==> config.mk <==
export PLATFORM = asap7
export DESIGN_NAME = io_delay_tuner
export DESIGN_NICKNAME = d
export VERILOG_FILES = /design/src/rtl/io_delay_pkg.sv /design/src/rtl/io_delay_lane.sv /design/src/rtl/io_delay_tuner.sv
export SDC_FILE = /design/constraint.sdc
export NUM_CORES = 1
export LEC_CHECK = 0
export ABC_AREA = 1
export BUFFER_PORTS_ARGS = -buffer_cell BUFx2_ASAP7_75t_R
export CORE_MARGIN = 2
export CORE_UTILIZATION = 45
export CORNER = TC
export DETAILED_ROUTE_END_ITERATION = 8
export SLEW_MARGIN = 20
export SYNTH_ARGS = -nofsm -noshare
export SYNTH_HDL_FRONTEND = slang
export SYNTH_HIERARCHICAL = 1
export SYNTH_MINIMUM_KEEP_SIZE = 0
export SYNTH_SLANG_ARGS = --single-unit
==> constraint.sdc <==
# times in ps, capacitances in fF
create_clock -name clk -period 820 [get_ports clk]
set_input_delay 41 -clock clk [delete_from_list [all_inputs] [get_ports clk]]
set_output_delay 41 -clock clk [all_outputs]
set_load 0.5 [all_outputs]
==> src/rtl/io_delay_pkg.sv <==
// rtl/io_delay_pkg.sv - shared types, tap constants and init-tap helper for io_delay_tuner
package io_delay_pkg;

  typedef enum logic [1:0] {
    OP_LOAD = 2'd0,
    OP_INC  = 2'd1,
    OP_DEC  = 2'd2,
    OP_READ = 2'd3
  } cmd_op_e;

  typedef enum logic [2:0] {
    S_WAIT_CAL,
    S_INIT,
    S_IDLE,
    S_APPLY,
    S_SETTLE,
    S_RESP
  } state_e;

  localparam int TAP_PS_200 = 78;
  localparam int TAP_PS_400 = 39;
  localparam int MAX_TAPS   = 31;

  function automatic int calc_init_taps(input int cal_freq, input int init_delay);
    return init_delay / ((cal_freq == 400) ? TAP_PS_400 : TAP_PS_200);
  endfunction

endpackage

==> src/rtl/io_delay_lane.sv <==
// rtl/io_delay_lane.sv - one delay lane: shadow tap count, load value and registered primitive pulses
module io_delay_lane #(
  parameter logic [4:0] INIT_TAPS = 5'd0
) (
  input  logic       clk,
  input  logic       rst_n,
  input  logic       init_ld,
  input  logic       load,
  input  logic       step,
  input  logic       step_up,
  input  logic [4:0] load_taps,
  output logic [4:0] shadow,
  output logic [4:0] cntvaluein,
  output logic       ld,
  output logic       ce,
  output logic       inc
);

  // Pulses are registered so every primitive control is exactly one clean cycle wide.
  always_ff @(posedge clk or negedge rst_n) begin
    if (!rst_n) begin
      shadow     <= INIT_TAPS;
      cntvaluein <= INIT_TAPS;
      ld         <= 1'b0;
      ce         <= 1'b0;
      inc        <= 1'b0;
    end else begin
      ld  <= init_ld | load;
      ce  <= step;
      inc <= step & step_up;
      if (init_ld) begin
        shadow     <= INIT_TAPS;
        cntvaluein <= INIT_TAPS;
      end else if (load) begin
        shadow     <= load_taps;
        cntvaluein <= load_taps;
      end else if (step) begin
        shadow <= step_up ? shadow + 5'd1 : shadow - 5'd1;
      end
    end
  end

endmodule

==> src/rtl/io_delay_tuner.sv <==
// rtl/io_delay_tuner.sv - per-lane IDELAYE2 VAR_LOAD controller with shadow taps and command/response port
// Optional IODELAY_GLITCHLESS_EN: LOAD walks the tap count with single CE steps instead of an LD pulse.
module io_delay_tuner #(
  parameter int WIDTH         = 16,
  parameter int CAL_FREQ      = 200,
  parameter int INIT_DELAY    = 100,
  parameter int SETTLE_CYCLES = 4
) (
  input  logic               clk,
  input  logic               rst_n,
  input  logic               cal_ready,
  input  logic               cmd_valid,
  output logic               cmd_ready,
  input  logic [4:0]         cmd_lane,
  input  logic [1:0]         cmd_op,
  input  logic [4:0]         cmd_taps,
  output logic               rsp_valid,
  output logic [4:0]         rsp_lane,
  output logic [4:0]         rsp_taps,
  output logic               rsp_err,
  output logic [WIDTH-1:0]   dly_ld,
  output logic [WIDTH-1:0]   dly_ce,
  output logic [WIDTH-1:0]   dly_inc,
  output logic [5*WIDTH-1:0] dly_cntvaluein
);
  import io_delay_pkg::*;

`ifdef IODELAY_GLITCHLESS_EN
  localparam bit GLITCHLESS = 1'b1;
`else
  localparam bit GLITCHLESS = 1'b0;
`endif

  localparam int         INIT_TAPS_I = calc_init_taps(CAL_FREQ, INIT_DELAY);
  localparam logic [4:0] INIT_TAPS   = 5'(INIT_TAPS_I);

  if (INIT_TAPS_I > MAX_TAPS) begin : g_bad_init
    $fatal(1, "io_delay_tuner: INIT_DELAY gives %0d taps, above %0d", INIT_TAPS_I, MAX_TAPS);
  end

  state_e     state, state_d;
  logic [4:0] lane_q, taps_q;
  cmd_op_e    op_q;
  logic       cmd_active;
  logic [3:0] cnt;
  logic       settle_done;

  logic       latch, init_stb, ld_stb, step_stb, step_up;
  logic [4:0] stb_lane, stb_taps;
  logic       rsp_set, rsp_err_d;
  logic [4:0] rsp_lane_d, rsp_taps_d;

  logic [4:0] shadow_w [WIDTH];
  logic [4:0] cmd_sh, lat_sh;
  logic       lane_ok;

  assign lane_ok     = ({27'd0, cmd_lane} < 32'(WIDTH));
  assign settle_done = (cnt == 4'(SETTLE_CYCLES - 1));
  assign cmd_ready   = (state == S_IDLE) && cal_ready;

  // Out-of-range lanes read back as zero taps.
  always_comb begin
    cmd_sh = 5'd0;
    lat_sh = 5'd0;
    for (int i = 0; i < WIDTH; i++) begin
      if (cmd_lane == 5'(i)) cmd_sh = shadow_w[i];
      if (lane_q == 5'(i))   lat_sh = shadow_w[i];
    end
  end

  always_comb begin
    state_d    = state;
    latch      = 1'b0;
    init_stb   = 1'b0;
    ld_stb     = 1'b0;
    step_stb   = 1'b0;
    step_up    = 1'b0;
    stb_lane   = lane_q;
    stb_taps   = taps_q;
    rsp_set    = 1'b0;
    rsp_err_d  = 1'b0;
    rsp_lane_d = lane_q;
    rsp_taps_d = lat_sh;
    unique case (state)
      S_WAIT_CAL: begin
        if (cal_ready) begin
          init_stb = 1'b1;
          state_d  = S_INIT;
        end
      end
      S_INIT: state_d = cal_ready ? S_SETTLE : S_WAIT_CAL;
      S_IDLE: begin
        if (!cal_ready) begin
          state_d = S_WAIT_CAL;
        end else if (cmd_valid) begin
          latch      = 1'b1;
          stb_lane   = cmd_lane;
          stb_taps   = cmd_taps;
          rsp_lane_d = cmd_lane;
          rsp_taps_d = cmd_sh;
          rsp_set    = 1'b1;
          state_d    = S_RESP;
          if (!lane_ok) begin
            rsp_err_d = 1'b1;
          end else begin
            case (cmd_op_e'(cmd_op))
              OP_INC: begin
                if (cmd_sh == 5'(MAX_TAPS)) rsp_err_d = 1'b1;
                else begin step_stb = 1'b1; step_up = 1'b1; end
              end
              OP_DEC: begin
                if (cmd_sh == 5'd0) rsp_err_d = 1'b1;
                else step_stb = 1'b1;
              end
              OP_LOAD: begin
                if (!GLITCHLESS) ld_stb = 1'b1;
                else if (cmd_taps != cmd_sh) begin
                  step_stb = 1'b1;
                  step_up  = (cmd_taps > cmd_sh);
                end
              end
              default: ;
            endcase
          end
          if (step_stb || ld_stb) begin
            rsp_set = 1'b0;
            state_d = S_APPLY;
          end
        end
      end
      S_APPLY: begin
        if (!cal_ready) begin
          rsp_set   = 1'b1;
          rsp_err_d = 1'b1;
          state_d   = S_WAIT_CAL;
        end else begin
          state_d = S_SETTLE;
        end
      end
      S_SETTLE: begin
        if (!cal_ready) begin
          rsp_set   = cmd_active;
          rsp_err_d = 1'b1;
          state_d   = S_WAIT_CAL;
        end else if (settle_done) begin
          if (!cmd_active) begin
            state_d = S_IDLE;
          end else if (GLITCHLESS && (op_q == OP_LOAD) && (lat_sh != taps_q)) begin
            step_stb = 1'b1;
            step_up  = (taps_q > lat_sh);
            state_d  = S_APPLY;
          end else begin
            rsp_set = 1'b1;
            state_d = S_RESP;
          end
        end
      end
      S_RESP:  state_d = cal_ready ? S_IDLE : S_WAIT_CAL;
      default: state_d = S_WAIT_CAL;
    endcase
  end

  always_ff @(posedge clk or negedge rst_n) begin
    if (!rst_n) begin
      state      <= S_WAIT_CAL;
      lane_q     <= 5'd0;
      op_q       <= OP_READ;
      taps_q     <= 5'd0;
      cmd_active <= 1'b0;
      cnt        <= 4'd0;
      rsp_valid  <= 1'b0;
      rsp_lane   <= 5'd0;
      rsp_taps   <= 5'd0;
      rsp_err    <= 1'b0;
    end else begin
      state <= state_d;
      if (latch) begin
        lane_q <= cmd_lane;
        op_q   <= cmd_op_e'(cmd_op);
        taps_q <= cmd_taps;
      end
      // Distinguishes a command's settle window from the post-INIT one.
      cmd_active <= ((state_d == S_APPLY) || (state_d == S_SETTLE)) && (cmd_active || latch);
      cnt        <= (state == S_SETTLE) ? cnt + 4'd1 : 4'd0;
      rsp_valid  <= rsp_set;
      if (rsp_set) begin
        rsp_lane <= rsp_lane_d;
        rsp_taps <= rsp_taps_d;
        rsp_err  <= rsp_err_d;
      end
    end
  end

  for (genvar i = 0; i < WIDTH; i++) begin : g_lane
    logic sel;
    assign sel = (stb_lane == 5'(i));
    io_delay_lane #(.INIT_TAPS(INIT_TAPS)) u_lane (
      .clk        (clk),
      .rst_n      (rst_n),
      .init_ld    (init_stb),
      .load       (ld_stb & sel),
      .step       (step_stb & sel),
      .step_up    (step_up),
      .load_taps  (stb_taps),
      .shadow     (shadow_w[i]),
      .cntvaluein (dly_cntvaluein[5*i +: 5]),
      .ld         (dly_ld[i]),
      .ce         (dly_ce[i]),
      .inc        (dly_inc[i])
    );
  end

endmodule

# ---- After elaboration in Yosys (flattened, before gate mapping)
# Cells that the tools add are included.
dict set report classes {
  n_addsub 33
  n_mul 0
  n_div 0
  magnitude_cmp 1
  eq_ne 56
  shifts 0
  mux 191
  n_bitwise 64
  n_reduce_logical 45
}
# cell count
set op_table {}
lappend op_table {{5-bit 2-to-1 mux} 137}
lappend op_table {{5-bit by 4-bit == test with 1-bit output (second input constant)} 24}
lappend op_table {{5-bit by 1-bit adder with 5-bit output (second input constant)} 16}
lappend op_table {{5-bit by 1-bit subtractor with 5-bit output (second input constant)} 16}
lappend op_table {{5-bit by 3-bit == test with 1-bit output (second input constant)} 12}
lappend op_table {{1-bit AND} 48}
lappend op_table {{3-bit nonzero test} 16}
lappend op_table {{1-bit 2-to-1 mux} 39}
lappend op_table {{2-bit nonzero test} 16}
lappend op_table {{5-bit by 2-bit == test with 1-bit output (second input constant)} 6}
lappend op_table {{3-bit 2-to-1 mux} 8}
lappend op_table {{5-bit zero test} 4}
lappend op_table {{1-bit OR} 16}
lappend op_table {{5-bit by 1-bit == test with 1-bit output (second input constant)} 3}
lappend op_table {{3-bit one-hot mux with 5 select lines} 1}
lappend op_table {{3-bit by 2-bit == test with 1-bit output (second input constant)} 3}
lappend op_table {{3-bit == test (second input constant)} 3}
lappend op_table {{1-bit one-hot mux with 2 select lines} 3}
lappend op_table {{5-bit == test (second input constant)} 1}
lappend op_table {{5-bit less-than comparator (second input constant)} 1}
lappend op_table {{4-bit by 1-bit adder with 4-bit output (second input constant)} 1}
lappend op_table {{4-bit by 2-bit == test with 1-bit output (second input constant)} 1}
lappend op_table {{4-bit 2-to-1 mux} 1}
lappend op_table {{2-bit OR reduction} 2}
lappend op_table {{other kinds (9)} 12}
dict set report word_totals {
  register_bits 238
  latchBits 0
  mem_bits_rw 0
  romBits 0
  in_bits 16
  output_inout_bits 141
  wordCells 479
  memories 0
}

# ---- Depth between registers and ports, before layout
# Gate-level depths: netlist (run 1).
dict set report logic_depth {
  depth_word 32
  ltp_mapped 21
  mapped_depth_nobuf 21
}

# ---- Cells and area by module
# The synthesis (run 1) kept the hierarchy.
# module n_inst cells_per_inst area_each_um2 seq_area_each_um2
set modules_own_cells {}
lappend modules_own_cells {io_delay_lane 16 76 10.570 4.928}
lappend modules_own_cells {io_delay_tuner 1 587 64.502 11.372}

# ---- Worst setup path after synthesis (run 1)
# Ideal clock, no wire load.
dict set report synth_timing {
  path_type {input port to flip-flop}
  from {input port cmd_lane[4]}
  to {register g_lane[1].u_lane.shadow[2]}
  setup_time_ps 22.3
  t_arrival_ps 683.0
  t_required_ps 797.7
  path_slack_ps 114.7
  path_stages 17
  n_path_buf 1
  cell_sequence {BUFx6f -> NOR2x2 -> NAND2x2 -> NOR2x1 -> INVx1 -> OAI22x1 -> NOR3x1 -> NAND3x1 -> NAND3x1 -> AOI21x1 -> AOI21x1 -> AND2x2 -> FAx1 -> FAx1 -> INVx1 -> AO21x1 -> AO32x1}
}
dict set report synth_via {
  word_cells_on_any_way 68
  classes_between {order compare: 1; eq/ne: 17; mux: 45; bitwise: 2; reduce/logical: 3}
}
# element line
set synth_rtl {}
lappend synth_rtl {{start: declaration} io_delay_tuner.sv:14} ;# input logic [4:0] cmd_lane,
lappend synth_rtl {{5-bit zero test} io_delay_tuner.sv:66} ;# if (cmd_lane == 5'(i)) cmd_sh = shadow_w[i];
lappend synth_rtl {{5-bit 2-to-1 mux (16 in series)} io_delay_tuner.sv:66}
lappend synth_rtl {{5-bit == test} io_delay_tuner.sv:108} ;# if (cmd_sh == 5'(MAX_TAPS)) rsp_err_d = 1'b1;
lappend synth_rtl {{1-bit 2-to-1 mux} io_delay_tuner.sv:108}
lappend synth_rtl {{1-bit 2-to-1 mux} io_delay_tuner.sv:106} ;# case (cmd_op_e'(cmd_op))
lappend synth_rtl {{1-bit 2-to-1 mux (*)} io_delay_tuner.sv:103} ;# if (!lane_ok) begin
lappend synth_rtl {{1-bit 2-to-1 mux (*)} io_delay_tuner.sv:95} ;# end else if (cmd_valid) begin
lappend synth_rtl {{1-bit 2-to-1 mux (*)} io_delay_tuner.sv:93} ;# if (!cal_ready) begin
lappend synth_rtl {{1-bit 2-to-1 mux (*)} io_delay_tuner.sv:84} ;# unique case (state)
lappend synth_rtl {{via step_up} io_delay_tuner.sv:48} ;# logic latch, init_stb, ld_stb, step_stb, step_up;
lappend synth_rtl {{5-bit 2-to-1 mux (*)} io_delay_lane.sv:38} ;# shadow <= step_up ? shadow + 5'd1 : shadow - 5'd1;
lappend synth_rtl {{5-bit 2-to-1 mux (*)} io_delay_lane.sv:37} ;# end else if (step) begin
lappend synth_rtl {{5-bit 2-to-1 mux (*)} io_delay_lane.sv:34} ;# end else if (load) begin
lappend synth_rtl {{5-bit 2-to-1 mux (*)} io_delay_lane.sv:31} ;# if (init_ld) begin
lappend synth_rtl {{end signal: assignment} io_delay_lane.sv:35} ;# shadow <= load_taps;
lappend synth_rtl {{end signal: assignment} io_delay_lane.sv:38}
lappend synth_rtl {{end: declaration} io_delay_lane.sv:12} ;# output logic [4:0] shadow,
# The timed path passes the listed nets; every way through them passes the cells marked *. The select of a mux whose other input is x is not followed.
# A chain may end at the register's enable or synchronous reset.

# ---- Worst setup path in the final report (run 1)
dict set report layout_timing {
  from {register g_lane[3].u_lane.shadow[0]}
  to {register g_lane[4].u_lane.shadow[2]}
}
dict set report layout_via {
  word_cells_on_any_way 36
  classes_between {eq/ne: 1; mux: 32; bitwise: 1; reduce/logical: 2}
}
# element line
set layout_rtl {}
lappend layout_rtl {{start: declaration} io_delay_lane.sv:12}
lappend layout_rtl {{start signal: assignment} io_delay_lane.sv:35}
lappend layout_rtl {{start signal: assignment} io_delay_lane.sv:38}
lappend layout_rtl {{5-bit 2-to-1 mux (13 in series)} io_delay_tuner.sv:66}
lappend layout_rtl {{5-bit == test} io_delay_tuner.sv:108}
lappend layout_rtl {{1-bit 2-to-1 mux} io_delay_tuner.sv:108}
lappend layout_rtl {{1-bit 2-to-1 mux} io_delay_tuner.sv:106}
lappend layout_rtl {{1-bit 2-to-1 mux} io_delay_tuner.sv:103}
lappend layout_rtl {{1-bit 2-to-1 mux} io_delay_tuner.sv:95}
lappend layout_rtl {{1-bit 2-to-1 mux} io_delay_tuner.sv:93}
lappend layout_rtl {{1-bit 2-to-1 mux} io_delay_tuner.sv:84}
lappend layout_rtl {{via step_up} io_delay_tuner.sv:48}
lappend layout_rtl {{5-bit 2-to-1 mux} io_delay_lane.sv:38}
lappend layout_rtl {{5-bit 2-to-1 mux} io_delay_lane.sv:37}
lappend layout_rtl {{5-bit 2-to-1 mux} io_delay_lane.sv:34}
lappend layout_rtl {{5-bit 2-to-1 mux} io_delay_lane.sv:31}
lappend layout_rtl {{end signal: assignment} io_delay_lane.sv:35}
lappend layout_rtl {{end signal: assignment} io_delay_lane.sv:38}
lappend layout_rtl {{end: declaration} io_delay_lane.sv:12}
# The timed path passes the listed nets, and every way through them passes these cells. The select of a mux whose other input is x is not followed.

==> flow_summary.yaml, run 1 <==
place:
  place_hpwl_mm: 4.536
  port_buffers: 156
  gp_congestion: 0.6065
  dp.cells: 2335
floorplan:
  die_w_um: 26.79
  rows: 83
  core_area_um2: 508.3
  initial_utilization: 0.4597
  dieArea_um2: 717.4
  die_y_um: 26.79
  pin_count: 157
timing:
  worst_pin_slew_ps: 222.0
  hold_viol: 0
  fin_worst_skew_ps: 12.24
  tns_ps: 0
  fin_crit_ps: 614.4
  finalSetupViolCount: 0
  relSlewSlack: 0.3061
  fin_crit_sh: 0.7492
  rsz0062_at_grt: "no"
  max_clock_freq_ghz: 1.628
  maxSlewViolCount: 0
critical_path:
  cpMaxStageDelayCell: "DFFASRHQNx1"
  cp-start-kind: "register"
  path_cells: "INVx1, INVx1, NOR3x1, NOR2x1, NAND3x1, OAI21x1, AOI21x1, NOR3x1, OAI21x1, AOI21x1, AND2x2, BUFx10, FAx1, FAx1, INVx1, AO21x1, AO32x1"
  path_class: "register to register"
  cp_max_fo: 22
  reg2reg_depth: 17
  worstPathArrival_ps: 681
  path_common_cell: "INVx1"
  cp-end-kind: "register"
  max_stage_delay_ps: 76
  regToRegStartpoint: "g_lane[3].u_lane/shadow[0]"
  crit_required_ps: 886
  critical_path.startpoint: "g_lane[3].u_lane/shadow[0]"
drt:
  dr_total_vias: 16740
  ant_nets: 0
  totalWireLength_mm: 5.811
  first_pass_iters: 4
  drc: 0
  drt_iter0_drc: 321
  wire_per_inst_um: 2.454
  viasPerCell: 7.071
clock_network:
  hold_buffers: 5
  clockRootBuffer: "BUFx8"
  h-tree-depth: 1
  clock_latency_ps: 90
  clk_pin_slew_worst_paths_ps: 21
  cts_setup_buffers: 0
  cts_tree: "done"
  cts-buffers-inserted: 16
  clock-sinks: 238
  cts_max_path_buffers: 3
finish:
  antenna_cells: 0
  fin_cells: 2368
  drive_above_1_share: 0.2339
  areaGrowthSynthToFinish_pct: 13.85
  nNetsFinal: 2240
power_and_ir_drop:
  p_leak_nw: 197.9
  ir_drop_mv: 1.989
  power_density_mw_per_mm2: 5526
synthesis:
  yosysSeqAreaShare: 0.3862
  synth_top_cell_by_area: "DFFASRHQNx1"
  async_flop_share: 1.000
  synth.avg_cell_area_um2: 0.1296
  synth_cells: 1803
  ys_types: 41
  synth_most_common_cell: "INVx1"
  netlist_area_um2: 233.6
  yosys-top-cells-area: "DFFASRHQNx1, INVx1, NAND2x1, OAI21x1, AO22x1"
  yosys.area.top_type_share: 0.3862
  yosys_warnings: 48
  ys_seq_elements: 238
  synthTopCellsByCount: "INVx1, DFFASRHQNx1, NAND2x1, AND2x2, NOR2x1"
  synth_ff_type: "DFFASRHQNx1"
global_route:
  grt_pass1_vias: 15190
  grt_start_max_net_pins: 81
  grt_util_all_layers: 0.09631
  grt_pass1_wl_mm: 8.717
  grt_overflow: 0
worst_hold_path:
  min_path_type: "input pin to asynchronous set/reset pin"
run_status:
  status: "finished, final reports clean"
job:
  max-cap-violations: 0
[cells in the final DEF, fill, tap and decap left out, types with 14 or more instances in the layout]
cell type and instances:
INVx4 19, AND4x1 16, OA21x2 47, BUFx2 164
AND2x4 17, INVx3 17, FAx1 32, OAI21x1 86
NOR3x1 23, BUFx16f 14, OAI22x1 24, AO22x1 69
NAND2x2 36, NOR2x1 94, OR3x1 28, AOI21x1 67
INVx2 38, NAND3x1 25, NOR2x2 37, TIEHIx1 238
NAND2x1 121, XOR2x1 16, AND3x1 65, AND2x2 100
INVx1 415, DFFASRHQNx1 238, AO32x1 33, AO21x1 73
[critical path, delay by kind of cell, from the launching register on]
family / cells / cell delay, ps
AND/OR/NAND/NOR: 5 / 127
buffers and inverters: 4 / 130
AO/OA/AOI/OAI: 6 / 112
adder cells (fa/ha/maj): 2 / 122
flip-flops: 1 / 76
[where the power goes]
part / total, mW / switching (mW) / leakage, nW / internal (mW)
clock network: 0.281 / 0.126 / 9.59 / 0.155
registers: 0.437 / 0.0764 / 37.9 / 0.361
logic: 0.752 / 0.461 / 150 / 0.291
total: 1.47 / 0.663 / 198 / 0.807
[metal layers]
metal / share of wire / track usage / vias up / wire length (µm)
M1: - / - / 6136 / -
M2: 0.37 / 0.2220 / 9488 / 2153
M3: 0.50 / 0.2027 / 983 / 2894
M4: 0.10 / 0.02519 / 136 / 591
M5: 0.030 / 0.01829 / 0 / 172
M6: 0 / 0 / 0 / 0
M7: 0 / 0 / - / 0
[cell type report]
class | count | area, µm²
Fill cell | 2779 | 242.3
Tap cell | 166 | 4.841
Sequential cell | 238 | 90.22
Multi-Input combinational cell | 1039 | 117.5
Timing Repair Buffer | 170 | 13.37
Clock inverter | 2 | 0.2187
Tie cell | 238 | 10.41
Inverter | 489 | 23.27
Clock buffer | 26 | 6.138
[worst paths after layout]
path	slack, ps	endpoint
worst max-delay path	206	g_lane[4].u_lane/shadow[2]
worst min-delay path	2	g_lane[13].u_lane/cntvaluein[0]
worst max register to register	206	g_lane[4].u_lane/shadow[2]
worst min register to register	56	rsp_taps[1]
max in group asynchronous	653	g_lane[1].u_lane/cntvaluein[0]
min in group clk	16	lane_q[0]
[metrics by stage]
step | instance area, µm² | total power [mW] | hold WS (ps) | worst slack (ps) | util
after floorplan | 243.3 | 1.073 | 14.33 | 114.7 | -
after global placement | 259.2 | 1.188 | 56.56 | 157.2 | 0.5099
after detailed placement | 259.2 | 1.194 | 56.82 | 143.8 | 0.5099
after CTS | 266.0 | 1.476 | 2.334 | 221.3 | 0.5234
after global routing | 266.0 | 1.529 | 2.530 | 180.3 | 0.5234
final | 266.0 | 1.470 | 2.244 | 205.6 | 0.5234
[cell families after synthesis]
kind of cell    after synthesis  synth area share
simple gates                578            0.2597
xor+xnor                     16           0.01198
buf+inv                     509            0.1076
flops                       238            0.3862
compound gates              413            0.2034
fa+ha+maj                    32           0.02796
other cells                  17          0.003183
[flip-flops by register name (all words and copies together), names as in the netlist, 3 cells and up]
name	flops
g_lane.u_lane/cntvaluein	80
g_lane.u_lane/shadow	80
g_lane.u_lane/ce	16
g_lane.u_lane/inc	16
g_lane.u_lane/ld	16
lane_q	5
rsp_lane	5
rsp_taps	5
taps_q	5
cnt	4
state	3
Note: power is estimated with default switching activity, not from simulation.
==> inputs of run 2 (changes only) <==
- PLACE_DENSITY: unset -> 0.67
- clock period: 820 -> 560 ps (I/O delays scaled with it)
==> run 2 against run 1 <==
Global-route usage down 0.20 points. Clock skew shrank 1.9 ps. Via count grew 1.1%. First-iteration DRC count rose by 7.2%. Largest power group unchanged.
==> flow_summary.yaml, run 2 (same netlist as run 1, synthesis figures left out) <==
timing:
  fin_crit_sh: 0.9456
  relSlewSlack: 0.3819
  setup_ws_ps: 30.45
  finalSetupViolCount: 0
  worst_pin_slew_ps: 197.8
  fin_crit_ps: 529.5
  fin_worst_skew_ps: 10.38
  hold_viol: 0
  max_clock_freq_ghz: 1.888
  maxSlewViolCount: 0
  rsz0062_at_grt: "no"
worst_hold_path:
  holdPathEnd: "lane_q[3]"
  min_path_type: "input pin to register"
  min_from: "cmd_lane[3]"
  whs_path_depth: 4
critical_path:
  max_stage_delay_ps: 73
  path_class: "register to register"
  path_common_cell: "INVx1"
  regToRegSetupSlack_ps: 30
  path_cells: "INVx1, INVx1, NOR2x1, INVx1, NAND3x1, OAI21x1, AOI21x1, NOR3x1, OAI21x1, AOI21x1, AND2x6, BUFx6f, FAx1, FAx1, INVx1, AO21x1, AO32x1"
  cp-start-kind: "register"
  critical_path.startpoint: "g_lane[4].u_lane/shadow[0]"
  cp-end-kind: "register"
  reg2reg_depth: 17
  crit_required_ps: 624
  worstPathArrival_ps: 594
  path_buf_inv: 5
  regToRegStartpoint: "g_lane[4].u_lane/shadow[0]"
  cp_max_fo: 11
  timing.rr.end: "g_lane[6].u_lane/shadow[2]"
  cp_top_family: "compound AO/OA/AOI/OAI gates"
  cpMaxStageDelayCell: "DFFASRHQNx1"
clock_network:
  cts-buffers-inserted: 16
  clock_latency_ps: 89
  clockRootBuffer: "BUFx8"
  cts_max_path_buffers: 3
  clock-sinks: 238
  cts_tree: "done"
  h-tree-depth: 1
  clk_pin_slew_worst_paths_ps: 16
  hold_buffers: 11
  cts_setup_buffers: 0
place:
  postPlaceCellArea_um2: 261.5
  dp.cells: 2361
  gp_congestion: 0.6076
  place_hpwl_mm: 4.545
  port_buffers: 156
  dpl_worst_slack_ps: -1.549
floorplan:
  die_y_um: 26.79
  core_area_um2: 508.3
  initial_utilization: 0.4597
  pin_count: 157
  rows: 83
  dieArea_um2: 717.4
  die_w_um: 26.79
run_status:
  status: "finished, final reports clean"
global_route:
  grt_util_all_layers: 0.09432
  grt_overflow: 0
  grt_start_max_net_pins: 68
  grt_pass1_wl_mm: 8.612
  grt_pass1_vias: 15410
finish:
  antenna_cells: 0
  fin_util: 0.5287
  areaGrowthSynthToFinish_pct: 15.03
  nNetsFinal: 2272
  final_common_cell: "INVx1"
  drive_above_1_share: 0.2445
  stdcell_area_um2: 268.7
  final_cell_mix: "INVx1, DFFASRHQNx1, TIEHIx1"
  top_regs: "g_lane.u_lane/cntvaluein: 80 flops, g_lane.u_lane/shadow: 80 flops"
  fin_cells: 2399
drt:
  ant_nets: 0
  first_pass_iters: 6
  dr_total_vias: 16930
  totalWireLength_mm: 5.689
  drc: 0
  viasPerCell: 7.058
  drt_iter0_drc: 344
  wire_per_inst_um: 2.371
power_and_ir_drop:
  p_leak_nw: 202.0
  power_density_mw_per_mm2: 8026
  ir_drop_mv: 2.998
job:
  max-cap-violations: 0
==> run 2: cell count changes in the layout (fill, tap and decap cells not counted), sizes merged <==
cell / delta
BUF: +28
INV: +2
CKINVDC: +1
==> run 2: worst max path at each step <==
stage               slack [ps]                           to  depth (start not counted)
floorplan                   29   g_lane[1].u_lane/shadow[2]                         17
global placement             8   g_lane[1].u_lane/shadow[2]                         20
detailed placement          -2  g_lane[11].u_lane/shadow[2]                         20
CTS                         35   g_lane[8].u_lane/shadow[2]                         17
global route                10   g_lane[6].u_lane/shadow[2]                         17
finish                      30   g_lane[6].u_lane/shadow[2]                         17
==> run 2: cell type report <==
cell class                 count  area (µm²)
fill                        2640       239.5
multi-input combinational   1039       117.6
sequential                   238       90.22
inverter                     489       23.27
timing repair buffer         202       16.02
tie                          238       10.41
clock buffer                  22       5.613
tap                          166       4.841
clock inverter                 5      0.7436
==> run 2: routing by layer <==
metal	vias to the layer above	GRT usage	wire length [µm]	part of all wire
M3	1095	0.2039	2927	0.51
M7	-	0	0	0
M4	128	0.02774	610	0.11
M2	9510	0.2096	1980	0.35
M6	0	0	0	0
M5	0	0.01633	171	0.030
M1	6200	-	-	-
==> run 2: power breakdown <==
part	switching (mW)	total (mW)	leakage, nW	internal [mW]
Sequential	0.114	0.642	37.9	0.528
Clock	0.187	0.400	9.29	0.214
Combinational	0.679	1.11	155	0.435
==> run 2: tightest hold or removal path: stages <==
cell,delay [ps]
BUFx2,23
INVx2,13
OA21x2,27
INVx1,17
==> run 2: per-stage QoR <==
step	hold slack (ps)	setup TNS (ps)	power, mW
after floorplan	1.332	0	1.570
after global placement	43.22	0	1.744
after detailed placement	44.72	-5.016	1.758
after CTS	3.308	0	2.159
after global routing	5.967	0	2.238
final	9.528	0	2.157
==> inputs of run 3 (changes only) <==
- PLACE_DENSITY: 0.67 -> unset
- clock period: 560 -> 590 ps (I/O delays scaled with it)
==> run 3 against run 2 <==
Non-clock buffer count shrank 13. Final cell count fell by 0.67%. Largest cell class unchanged. Worst hold slack got worse by 3.5 ps. Largest power group unchanged. Core utilization decreased by 0.36 points. Worst setup slack better by 3.2 ps. Flip-flop and latch count is the same. Global-route usage up 0.32 points. Combinational power is 5% lower.
==> flow_summary.yaml, run 3 (same netlist as run 1, synthesis figures left out) <==
run_status:
  status: "finished, final reports clean"
power_and_ir_drop:
  power_density_mw_per_mm2: 7577
  power_frac_seq: 0.301
  ir_drop_mv: 3.303
  p_leak_nw: 199.6
  clockPowerShare: 0.180
  p_sw_mw: 0.9189
  swShare: 0.4544
  intPower_mw: 1.103
  total_power_mw: 2.022
  combPwrFrac: 0.519
finish:
  nNetsFinal: 2258
  antenna_cells: 0
  fin_cells: 2383
  multiInputGateArea_um2: 117.6
  final_cell_mix: "INVx1, DFFASRHQNx1, TIEHIx1"
  regArea_um2: 90.22
  drive_above_1_share: 0.2391
  final_common_cell: "INVx1"
  fillers: 2738
  areaGrowthSynthToFinish_pct: 14.24
  top_regs: "g_lane.u_lane/cntvaluein: 80 flops, g_lane.u_lane/shadow: 80 flops"
critical_path:
  path_class: "register to register"
  timing.rr.end: "g_lane[9].u_lane/shadow[2]"
  worstPathArrival_ps: 618
  regToRegSetupSlack_ps: 34
  crit_required_ps: 652
  cp_max_fo: 13
  critical_path.startpoint: "g_lane[3].u_lane/shadow[0]"
  cp-end-kind: "register"
  reg2reg_depth: 17
  regToRegStartpoint: "g_lane[3].u_lane/shadow[0]"
  cp-start-kind: "register"
timing:
  fin_crit_sh: 0.9430
  maxSlewViolCount: 0
  relSlewSlack: 0.3898
  fin_crit_ps: 556.4
  worst_pin_slew_ps: 195.3
  tns_ps: 0
  fin_worst_skew_ps: 8.166
  finalSetupViolCount: 0
  hold_viol: 0
  max_clock_freq_ghz: 1.797
  rsz0062_at_grt: "no"
floorplan:
  initial_utilization: 0.4597
  rows: 83
  pin_count: 157
  dieArea_um2: 717.4
  die_w_um: 26.79
  die_y_um: 26.79
  core_area_um2: 508.3
drt:
  wl_m3_mm: 2.900
  wl_m2_mm: 2.189
  dr_total_vias: 16890
  wire_per_inst_um: 2.449
  viasPerCell: 7.088
  ant_nets: 0
  wl_m4_um: 575
  drt_iter0_drc: 236
  drc: 0
  totalWireLength_mm: 5.836
  first_pass_iters: 4
clock_network:
  clock_latency_ps: 85
  clk_pin_slew_worst_paths_ps: 16
  h-tree-depth: 1
  cts_max_path_buffers: 3
  cts_tree: "done"
  clock-sinks: 238
  clockRootBuffer: "BUFx8"
  cts-buffers-inserted: 15
place:
  place_hpwl_mm: 4.646
  port_buffers: 156
  dp.cells: 2353
  gp_congestion: 0.6303
global_route:
  grt_pass1_wl_mm: 8.839
  grt_start_max_net_pins: 90
  grt_pass1_vias: 15380
  grt_util_all_layers: 0.09750
  grt_overflow: 0
worst_hold_path:
  min_from: "cmd_lane[0]"
  whs_path_depth: 2
  min_path_type: "input pin to register"
  holdPathEnd: "lane_q[0]"
job:
  max-cap-violations: 0
run 3: through the flow:
step / hold slack, ps / util / worst slack [ps] / area, µm²
after floorplan: 2.832 / - / 19.69 / 243.4
after global placement: 43.81 / 0.5129 / 13.11 / 260.7
after detailed placement: 43.79 / 0.5129 / 2.794 / 260.7
after CTS: 0.7881 / 0.5250 / 34.63 / 266.8
after global routing: 2.209 / 0.5251 / 12.08 / 266.9
final: 6.003 / 0.5251 / 33.60 / 266.9
run 3: cell type report:
class / count / share of cell area
clock buffer: 22 / 0.02054
clock inverter: 2 / 0.0007102
inverter: 489 / 0.08718
multi-input combinational: 1039 / 0.4406
sequential: 238 / 0.3380
tap: 166 / 0.01814
tie: 238 / 0.03900
timing repair buffer: 189 / 0.05583
run 3: power groups by stage:
| stage | combinational, mW | sequential [mW] | clock, mW |
|---|---|---|---|
| floorplan | 0.886 | 0.604 | 0 |
| finish | 1.05 | 0.609 | 0.364 |
| CTS | 1.05 | 0.610 | 0.369 |
| global placement | 1.04 | 0.618 | 0 |
| global route | 1.11 | 0.616 | 0.384 |
| detailed placement | 1.05 | 0.618 | 0 |
run 3: layer usage:
| layer | global-route usage | up-vias |
|---|---|---|
| M1 | - | 6165 |
| M2 | 0.2282 | 9554 |
| M3 | 0.2051 | 1037 |
| M4 | 0.02443 | 133 |
| M5 | 0.01617 | 2 |
| M6 | 0 | 0 |
| M7 | 0 | - |
run 3: how the worst max path moves through the flow:
stage	end	slack, ps	cells past startpoint
2_1_floorplan	g_lane[1].u_lane/shadow[2]	20	17
3_3_place_gp	g_lane[14].u_lane/shadow[2]	13	19
3_5_place_dp	g_lane[12].u_lane/shadow[2]	3	19
4_1_cts	g_lane[14].u_lane/shadow[2]	35	17
5_1_grt	g_lane[14].u_lane/shadow[2]	12	17
6_report	g_lane[9].u_lane/shadow[2]	34	17
run 3: what timing repair did:
action,4_1_cts,5_1_grt
setup buffers,0,0
hold buffers,5,1
hold endpoints to repair,58,2
run 3: critical path: stages, from the launching register on:
cell and delay, ps:
DFFASRHQNx1 75, INVx1 35, INVx1 26, NOR3x1 18
NOR2x1 17, NAND3x1 16, OAI21x1 14, AOI21x1 16
NOR3x1 15, OAI21x1 24, AOI21x1 19, AND2x4 40
BUFx6f 41, FAx1 48, FAx1 60, INVx1 15
AO21x1 19, AO32x1 24
